File: src/rtl/i2c_master_pkg.sv
// Shared definitions for the byte-level I2C master: FSM encodings, quarter
// indices, defaults and the per-state SCL/SDA drive table.
package i2c_master_pkg;

  typedef enum logic [2:0] {
    ST_IDLE  = 3'd0,
    ST_START = 3'd1,
    ST_BIT   = 3'd2,
    ST_ACK   = 3'd3,
    ST_STOP  = 3'd4,
    ST_HOLD  = 3'd5
  } state_e;

  localparam logic [1:0] Q0 = 2'd0;
  localparam logic [1:0] Q1 = 2'd1;
  localparam logic [1:0] Q2 = 2'd2;
  localparam logic [1:0] Q3 = 2'd3;

  localparam int         DEFAULT_CLK_DIV = 16;
  localparam logic [6:0] CODEC_ADDR      = 7'h10;

  // 1 = pull the line low
  typedef struct packed {
    logic scl;
    logic sda;
  } line_t;

  // Open-drain drive for a given state/quarter; a START entered from HOLD keeps SCL low in Q0.
  function automatic line_t line_drive(input state_e st, input logic [1:0] q,
                                       input logic data_bit, input logic from_hold);
    line_t l;
    case (st)
      ST_START: begin
        l.scl = from_hold && (q == Q0);
        l.sda = (q == Q2) || (q == Q3);
      end
      ST_BIT: begin
        l.scl = (q == Q0) || (q == Q1);
        l.sda = ~data_bit;
      end
      ST_ACK: begin
        l.scl = (q == Q0) || (q == Q1);
        l.sda = 1'b0;
      end
      ST_STOP: begin
        l.scl = (q == Q0) || (q == Q1);
        l.sda = (q != Q3);
      end
      ST_HOLD: begin
        l.scl = 1'b1;
        l.sda = 1'b0;
      end
      default: begin
        l.scl = 1'b0;
        l.sda = 1'b0;
      end
    endcase
    return l;
  endfunction

endpackage

File: src/rtl/i2c_master_sync2.sv
// Two-flop synchronizer for an asynchronous bus pin; resets to the idle
// (released, high) bus level.
module i2c_master_sync2 (
  input  logic clk,
  input  logic rst,
  input  logic d,
  output logic q
);

  logic meta_r;
  logic sync_r;

  // Double-register the pin level.
  always_ff @(posedge clk) begin
    if (rst) begin
      meta_r <= 1'b1;
      sync_r <= 1'b1;
    end else begin
      meta_r <= d;
      sync_r <= meta_r;
    end
  end

  assign q = sync_r;

endmodule

File: src/rtl/i2c_master.sv
// Byte-level I2C master: one command byte per transaction with optional
// START/repeated-START and STOP, quarter-phase SCL, ACK sampling, clock stretching.
module i2c_master
  import i2c_master_pkg::*;
#(
  parameter int CLK_DIV = DEFAULT_CLK_DIV
) (
  input  logic       clk,
  input  logic       rst,
  input  logic       cmd_valid,
  output logic       cmd_ready,
  input  logic       cmd_start,
  input  logic       cmd_stop,
  input  logic [7:0] cmd_byte,
  output logic       rsp_valid,
  output logic       rsp_nack,
  output logic       busy,
  output logic       scl_oe,
  output logic       sda_oe,
  input  logic       scl_i,
  input  logic       sda_i
);

  localparam int             CW       = $clog2(CLK_DIV);
  localparam logic [CW-1:0] DIV_LAST = CW'(CLK_DIV - 1);
  localparam logic [CW-1:0] DIV_ONE  = CW'(1);
  localparam logic [CW-1:0] DIV_ZERO = CW'(0);

  logic scl_sync_s;
  logic sda_sync_s;

  i2c_master_sync2 u_scl_sync (.clk(clk), .rst(rst), .d(scl_i), .q(scl_sync_s));
  i2c_master_sync2 u_sda_sync (.clk(clk), .rst(rst), .d(sda_i), .q(sda_sync_s));

  state_e        state_r, state_s;
  logic [1:0]    quarter_r, quarter_s;
  logic [CW-1:0] div_r, div_s;
  logic [2:0]    bit_r, bit_s;
  logic [7:0]    shift_r, shift_s;
  logic          stop_r, stop_s;
  logic          rstart_r, rstart_s;
  logic          quarter_end_s;

  logic  scl_oe_r, sda_oe_r, cmd_ready_r, rsp_valid_r, rsp_nack_r, busy_r;
  line_t drive_s;
  logic  cmd_ready_s, busy_s, rsp_valid_s;

  // Q2 cannot end until the slave has released SCL.
  assign quarter_end_s = (div_r == DIV_LAST) && ((quarter_r != Q2) || scl_sync_s);

  // State, counters, datapath and registered outputs.
  always_ff @(posedge clk) begin
    if (rst) begin
      state_r     <= ST_IDLE;
      quarter_r   <= Q0;
      div_r       <= DIV_ZERO;
      bit_r       <= 3'd0;
      shift_r     <= 8'h00;
      stop_r      <= 1'b0;
      rstart_r    <= 1'b0;
      scl_oe_r    <= 1'b0;
      sda_oe_r    <= 1'b0;
      cmd_ready_r <= 1'b1;
      rsp_valid_r <= 1'b0;
      rsp_nack_r  <= 1'b0;
      busy_r      <= 1'b0;
    end else begin
      state_r     <= state_s;
      quarter_r   <= quarter_s;
      div_r       <= div_s;
      bit_r       <= bit_s;
      shift_r     <= shift_s;
      stop_r      <= stop_s;
      rstart_r    <= rstart_s;
      scl_oe_r    <= drive_s.scl;
      sda_oe_r    <= drive_s.sda;
      cmd_ready_r <= cmd_ready_s;
      rsp_valid_r <= rsp_valid_s;
      busy_r      <= busy_s;
      if ((state_r == ST_ACK) && (quarter_r == Q3) && (div_r == DIV_ZERO)) begin
        rsp_nack_r <= sda_sync_s;
      end else begin
        rsp_nack_r <= rsp_nack_r;
      end
    end
  end

  // Next state and counters.
  always_comb begin
    state_s   = state_r;
    quarter_s = quarter_r;
    div_s     = div_r;
    bit_s     = bit_r;
    shift_s   = shift_r;
    stop_s    = stop_r;
    rstart_s  = rstart_r;
    case (state_r)
      ST_IDLE, ST_HOLD: begin
        if (cmd_valid && cmd_ready_r) begin
          shift_s   = cmd_byte;
          stop_s    = cmd_stop;
          rstart_s  = (state_r == ST_HOLD);
          quarter_s = Q0;
          div_s     = DIV_ZERO;
          bit_s     = 3'd0;
          if ((state_r == ST_IDLE) || cmd_start) begin
            state_s = ST_START;
          end else begin
            state_s = ST_BIT;
          end
        end else begin
          state_s = state_r;
        end
      end
      ST_START, ST_BIT, ST_ACK, ST_STOP: begin
        if (!quarter_end_s) begin
          if (div_r != DIV_LAST) begin
            div_s = div_r + DIV_ONE;
          end else begin
            div_s = div_r;
          end
        end else begin
          div_s     = DIV_ZERO;
          quarter_s = quarter_r + 2'd1;
          if (quarter_r == Q3) begin
            case (state_r)
              ST_START: state_s = ST_BIT;
              ST_BIT: begin
                shift_s = {shift_r[6:0], 1'b0};
                if (bit_r == 3'd7) begin
                  state_s = ST_ACK;
                  bit_s   = 3'd0;
                end else begin
                  bit_s   = bit_r + 3'd1;
                end
              end
              ST_ACK:  state_s = stop_r ? ST_STOP : ST_HOLD;
              default: state_s = ST_IDLE;
            endcase
          end else begin
            state_s = state_r;
          end
        end
      end
      default: state_s = ST_IDLE;
    endcase
  end

  // Outputs are decoded from the next state so they change with it.
  always_comb begin
    drive_s     = line_drive(state_s, quarter_s, shift_s[7], rstart_s);
    cmd_ready_s = (state_s == ST_IDLE) || (state_s == ST_HOLD);
    busy_s      = (state_s != ST_IDLE);
    rsp_valid_s = (state_s == ST_ACK) && (quarter_s == Q3) && (div_s == DIV_LAST);
  end

  assign scl_oe    = scl_oe_r;
  assign sda_oe    = sda_oe_r;
  assign cmd_ready = cmd_ready_r;
  assign rsp_valid = rsp_valid_r;
  assign rsp_nack  = rsp_nack_r;
  assign busy      = busy_r;

endmodule

File: config.mk
export PLATFORM = asap7
export DESIGN_NAME = i2c_master
export DESIGN_NICKNAME = d
export VERILOG_FILES = /design/src/rtl/i2c_master_pkg.sv /design/src/rtl/i2c_master_sync2.sv /design/src/rtl/i2c_master.sv
export SDC_FILE = /design/constraint.sdc
export NUM_CORES = 1
export LEC_CHECK = 0
export BUFFER_PORTS_ARGS = -buffer_cell BUFx2_ASAP7_75t_R
export CAP_MARGIN = 20
export CORE_ASPECT_RATIO = 0.8
export CORE_MARGIN = 1
export CORE_UTILIZATION = 60
export CORNER = BC
export DETAILED_ROUTE_END_ITERATION = 16
export PLACE_DENSITY = 0.83
export SYNTH_ARGS = -nofsm -noshare
export SYNTH_HDL_FRONTEND = slang
export SYNTH_HIERARCHICAL = 1
export SYNTH_MINIMUM_KEEP_SIZE = 0
export SYNTH_SLANG_ARGS = --single-unit
File: constraint.sdc
# times in ps, capacitances in fF
create_clock -name clk -period 470 [get_ports clk]
set_input_delay 94 -clock clk [delete_from_list [all_inputs] [get_ports clk]]
set_output_delay 94 -clock clk [all_outputs]
set_load 2 [all_outputs]
==> impl_metrics.py, run 1 <==
metrics = {
    "routing": {
        "drt-pass1-iter-count": 2,
        "wirelength_um": 424,
        "drtIter0Drc": 39,
        "antenna_left": 0,
        "vias_per_cell": 6.70,
        "drc": 0,
        "routed-via-count": 1810,
        "route.detailed.wl_per_inst_um": 1.57,
    },
    "clock_tree": {
        "clkLatencyLatePin_ps": 38,
        "cts.sinks": 32,
        "htreeDepth": 2,
        "cts_buffers": 5,
        "path_clk_slew_ps": 24,
        "cts_root_buf": "BUFx2",
        "postCtsSetupBuffers": 0,
        "cts_tree": "done",
        "cts_hold_buffers": 0,
        "clockBufferDepth": 2,
        "cts_resized": 0,
    },
    "die": {
        "rows": 21,
        "start_util": 0.627,
        "dieArea_um2": 74.1,
        "die_y_um": 7.90,
        "dieWidth_um": 9.38,
        "io_pins": 21,
        "core_area_um2": 41.6,
    },
    "sta": {
        "final.min_clock_period_ps": 271,
        "fin_hold_ws_ps": 31.4,
        "skew_ps": 3.20,
        "setup_tns_ps": 0,
        "hold_violations": 0,
        "final-setup-viol-count": 0,
        "tightest_slew_ps": 96.1,
        "maxSlewViolCount": 0,
        "max-slew-margin-rel": 0.700,
        "max_freq_ghz": 3.69,
        "rsz0062_at_grt": "no",
        "finalCritPeriodShare": 0.577,
    },
    "setup_path": {
        "required_ps": 501,
        "crit_fanout": 13,
        "cp.arrival_ps": 302,
        "end_kind": "flop",
        "r2r_cells": 6,
        "timing.rr.start": "state_r[2]$_SDFF_PP0_",
        "cp-start-kind": "flop",
        "reg2reg_slack_ps": 199,
        "worst-setup-path-type": "flop to flop",
        "worstReg2RegEnd": "sda_oe$_SDFF_PP0_",
    },
    "power": {
        "vdd_drop_max_mv": 2.15,
        "finalPower_uw": 236,
        "p_leak_nw": 17.1,
        "cellPowerDensity_mw_per_mm2": 8300,
    },
    "grt": {
        "m4_usage": 0.0359,
        "use_m3": 0.126,
        "grt_max_degree": 22,
        "grt_busiest_layer": "M2",
        "gr-total-overflow": 0,
        "grt_pass1_wl_um": 680,
        "grt_use_total": 0.0752,
        "globalRoutem2Util": 0.178,
        "grt_pass1_vias": 1575,
    },
    "placed_design": {
        "hpwl_um": 309,
        "io_buffers": 20,
        "place_congestion": 0.535,
    },
    "yosys": {
        "synthTopCellsByCount": "32 x DFFHQNx1, 32 x INVx1, 22 x NOR2x1",
        "synthesis.nets": 225,
        "synth.top_cells.by_area": "DFFHQNx1 36%, NOR2x1 7.4%, OA21x2 6.3%",
        "synth_top_cell_by_area": "DFFHQNx1",
        "ys_seq_elements": 32,
        "yosysWarnings": 34,
        "synth_area_per_cell_um2": 0.124,
        "ys.flop_type": "DFFHQNx1",
        "synth_cell_types": 36,
        "synth_cells": 210,
        "yosysTopAreaCellShare": 0.357,
        "seq_area_frac_synth": 0.357,
        "synth_area_um2": 26.1,
        "async_flop_share": 0,
    },
    "hold_path": {
        "hold_class": "flop to flop",
        "hp-start": "u_sda_sync/meta_r$_SDFF_PP1_",
        "hold_depth": 1,
        "min_to": "u_sda_sync/q$_SDFF_PP1_",
    },
    "final_layout": {
        "area.growth.synth_to_final_pct": 8.71,
        "nets": 242,
        "drive_gt1_frac": 0.333,
        "n_antenna_cell": 0,
    },
    "outcome": {
        "status": "finished clean",
    },
    "flow_run": {
        "cap_violations": 0,
    },
}
[registers in the layout, summed over array words and instances, names as in the netlist, 2 cells and up]
| register | count |
|---|---|
| bit_r | 3 |
| div_r | 4 |
| quarter_r | 2 |
| shift_r | 8 |
| state_r | 3 |
[cell usage in the layout (no fill, tap or decap), types with 3 or more instances in the layout]
cell type and count:
INVx1 32, DFFHQNx1 32, BUFx2 26, NOR2x1 22, OA21x2 16, AO21x1 10, AND2x2 9, NAND2x1 9
OR3x1 9, OR2x2 7, AND3x1 6, OR4x1 6, AOI21x1 6, AOI22x1 5, OAI22x1 4, OA211x2 4
XNOR2x2 3
[stage by stage]
stage | utilization | instances | worst slack (ps) | instance area, um^2
after floorplan | - | 210 | 216 | 26.1
after global placement | 0.664 | 262 | 171 | 27.7
after detailed placement | 0.664 | 262 | 167 | 27.7
after CTS | 0.682 | 270 | 202 | 28.4
after global routing | 0.682 | 270 | 195 | 28.4
final | 0.682 | 270 | 199 | 28.4
[power breakdown]
part / switching [mW] / total [mW] / internal, mW
registers: 0.00532 / 0.116 / 0.110
clock network: 0.0365 / 0.0690 / 0.0324
logic: 0.0286 / 0.0511 / 0.0225
[critical path, cell delays in order (launching register included)]
cell and delay [ps]:
DFFHQNx1 68, XNOR2x2 30, AND3x1 53, OR2x2 41, OA211x2 27, AND3x1 20
OA31x2 19
[worst max-delay path by stage]
stage | startpoint | end | slack (ps)
global route | state_r[2]$_SDFF_PP0_ | sda_oe$_SDFF_PP0_ | 195
CTS | state_r[2]$_SDFF_PP0_ | sda_oe$_SDFF_PP0_ | 202
detailed placement | cmd_valid | sda_oe$_SDFF_PP0_ | 167
global placement | cmd_valid | sda_oe$_SDFF_PP0_ | 171
finish | state_r[2]$_SDFF_PP0_ | sda_oe$_SDFF_PP0_ | 199
floorplan | div_r[1]$_SDFF_PP0_ | sda_oe$_SDFF_PP0_ | 216
[area by class of cell]
| cell class | count | area, um^2 |
|---|---|---|
| well taps | 42 | 1.22 |
| clock inverters | 1 | 0.0729 |
| flip-flops and latches | 32 | 9.33 |
| inverters | 34 | 1.56 |
| repair buffers | 20 | 1.46 |
| multi-input cells | 134 | 14.1 |
| clock buffers | 7 | 0.671 |
| fillers | 222 | 13.2 |
[logic make-up after synthesis]
family	count (synthesis)	synth area share
DFF	32	0.357
xor gates and xnor gates	3	0.0184
and+or+nand+nor	78	0.279
AOI/OAI and AO/OA	53	0.242
buffers and inverters	44	0.104
[metal layers]
| metal | routed length [um] | part of all wire |
|---|---|---|
| M7 | 0 | 0 |
| M6 | 0 | 0 |
| M5 | 19 | 0.045 |
| M4 | 54 | 0.13 |
| M3 | 175 | 0.41 |
| M2 | 175 | 0.41 |
Note: power is estimated with default switching activity, not from simulation.
==> run 2, diff against run 1 <==
--- a/config.mk
+++ b/config.mk
@@ -9,10 +9,10 @@
 export CAP_MARGIN = 20
 export CORE_ASPECT_RATIO = 0.8
 export CORE_MARGIN = 1
-export CORE_UTILIZATION = 60
+export CORE_UTILIZATION = 59
 export CORNER = BC
 export DETAILED_ROUTE_END_ITERATION = 16
-export PLACE_DENSITY = 0.83
+export PLACE_DENSITY = 0.81
 export SYNTH_ARGS = -nofsm -noshare
 export SYNTH_HDL_FRONTEND = slang
 export SYNTH_HIERARCHICAL = 1
==> constraint.sdc (replaced) <==
# times in ps, capacitances in fF
create_clock -name clk -period 250 [get_ports clk]
set_input_delay 50 -clock clk [delete_from_list [all_inputs] [get_ports clk]]
set_output_delay 50 -clock clk [all_outputs]
set_load 2 [all_outputs]
==> impl_metrics.py, run 2 (same netlist as run 1, synthesis figures left out) <==
metrics = {
    "final_layout": {
        "regArea_um2": 9.35,
        "largest_register_ff_count": 8,
        "nFillCells": 215,
        "layout.cells.non_filler": 280,
        "nets": 252,
        "final_cell_mix": "32 x INVx1, 31 x DFFHQNx1, 26 x BUFx2",
        "multiInputGateArea_um2": 14.1,
        "top_regs": "shift_r (8), div_r (4)",
        "area.growth.synth_to_final_pct": 12.1,
        "final_core_util": 0.698,
        "drive_gt1_frac": 0.366,
        "top_register": "shift_r",
        "n_antenna_cell": 0,
        "mostFrequentLayoutCell": "INVx1",
    },
    "setup_path": {
        "cp.arrival_ps": 271,
        "crit_fanout": 7,
        "worst-setup-path-type": "flop to flop",
        "cp-start-kind": "flop",
        "cpPeakStageDelay_ps": 54,
        "crit_slowest_cell": "DFFHQNx2",
        "worstSetupEndpoint": "sda_oe$_SDFF_PP0_",
        "required_ps": 287,
        "startpoint": "div_r[1]$_SDFF_PP0_",
        "worstReg2RegEnd": "sda_oe$_SDFF_PP0_",
        "crit_chain": "OR4x2, OR3x2, OA21x2, OAI22x1, NOR2x2, OR3x1, OA31x2",
        "timing.rr.start": "div_r[1]$_SDFF_PP0_",
        "reg2reg_slack_ps": 16,
        "r2r_cells": 7,
        "end_kind": "flop",
    },
    "sta": {
        "hold_violations": 0,
        "rsz0062_at_grt": "no",
        "max_freq_ghz": 4.27,
        "skew_ps": 3.29,
        "fin_hold_ws_ps": 24.9,
        "max-slew-margin-rel": 0.825,
        "final-setup-viol-count": 0,
        "final.min_clock_period_ps": 234,
        "finalCritPeriodShare": 0.937,
        "maxSlewViolCount": 0,
        "tightest_slew_ps": 55.9,
        "setup_tns_ps": 0,
    },
    "hold_path": {
        "hold_class": "input port to flop",
    },
    "clock_tree": {
        "cts_hold_buffers": 0,
        "cts_root_buf": "BUFx2",
        "cts_buffers": 5,
        "cts_tree": "done",
        "clockBufferDepth": 2,
        "path_clk_slew_ps": 22,
        "htreeDepth": 2,
        "cts.sinks": 32,
        "postCtsSetupBuffers": 0,
        "cts_resized": 0,
        "clkLatencyLatePin_ps": 38,
    },
    "placed_design": {
        "io_buffers": 20,
        "place_congestion": 0.537,
        "place_inst": 272,
        "hpwl_um": 354,
    },
    "routing": {
        "wirelength_um": 459,
        "vias_per_cell": 6.62,
        "antenna_left": 0,
        "drt-pass1-iter-count": 4,
        "routed-via-count": 1854,
        "drc": 0,
        "drtIter0Drc": 51,
        "route.detailed.wl_per_inst_um": 1.64,
    },
    "power": {
        "cellPowerDensity_mw_per_mm2": 15300,
        "vdd_drop_max_mv": 3.85,
        "p_leak_nw": 18.4,
    },
    "outcome": {
        "status": "finished clean",
    },
    "grt": {
        "grt_max_degree": 13,
        "gr-total-overflow": 0,
        "grt_use_total": 0.0832,
        "grt_pass1_wl_um": 764,
        "grt_pass1_vias": 1720,
    },
    "die": {
        "io_pins": 21,
        "rows": 21,
        "core_area_um2": 41.9,
        "die_y_um": 7.95,
        "start_util": 0.623,
        "dieWidth_um": 9.44,
        "dieArea_um2": 75.1,
    },
    "flow_run": {
        "cap_violations": 0,
    },
}
==> run 2: changes by cell type in the layout (fill, tap and decap cells not counted), sizes merged <==
cell,delta
BUF,+10
==> run 2: layout make-up <==
class                   instances  area share
clock buffers                   7      0.0229
clock inverters                 1     0.00249
inverters                      34      0.0533
multi-input cells             134       0.481
flip-flops and latches         32       0.319
well taps                      42      0.0418
repair buffers                 30      0.0796
==> run 2: routing by layer <==
layer | wire length, um | part of all wire | vias to the layer above | global-route usage
M3 | 219 | 0.48 | 131 | 0.162
M5 | 18 | 0.039 | 0 | 0.0374
M6 | 0 | 0 | 0 | 0
M4 | 56 | 0.12 | 21 | 0.0290
M7 | 0 | 0 | - | 0
M2 | 164 | 0.36 | 945 | 0.180
M1 | - | - | 757 | -
==> run 2: power breakdown <==
group	switching, mW	internal [mW]	total, mW
logic	0.0559	0.0458	0.102
registers	0.00910	0.208	0.217
clock network	0.0673	0.0610	0.128
==> run 2: critical path, delay by kind of cell (launching register included) <==
family | cells | cell delay, ps
and+or+nand+nor | 4 | 114
AOI/OAI and AO/OA | 3 | 65
DFF | 1 | 54
==> run 2: worst min path at each step <==
stage | startpoint | end | slack, ps | cells past startpoint
6_report | scl_i | u_scl_sync/meta_r$_SDFF_PP1_ | 25 | 2
3_3_place_gp | u_scl_sync/meta_r$_SDFF_PP1_ | u_scl_sync/q$_SDFF_PP1_ | 31 | 1
3_5_place_dp | u_scl_sync/meta_r$_SDFF_PP1_ | u_scl_sync/q$_SDFF_PP1_ | 31 | 1
5_1_grt | sda_i | u_sda_sync/meta_r$_SDFF_PP1_ | 22 | 2
4_1_cts | scl_i | u_scl_sync/meta_r$_SDFF_PP1_ | 24 | 2
2_1_floorplan | u_scl_sync/meta_r$_SDFF_PP1_ | u_scl_sync/q$_SDFF_PP1_ | 30 | 1
==> run 2: stage by stage <==
step                      setup slack [ps]  power [mW]  area, um^2
final                                 15.8       0.447        29.3
after global routing                  12.5       0.460        29.3
after CTS                             19.0       0.447        29.3
after detailed placement              16.0       0.326        28.5
after global placement                19.8       0.324        28.5
after floorplan                   -0.00805       0.313        26.1
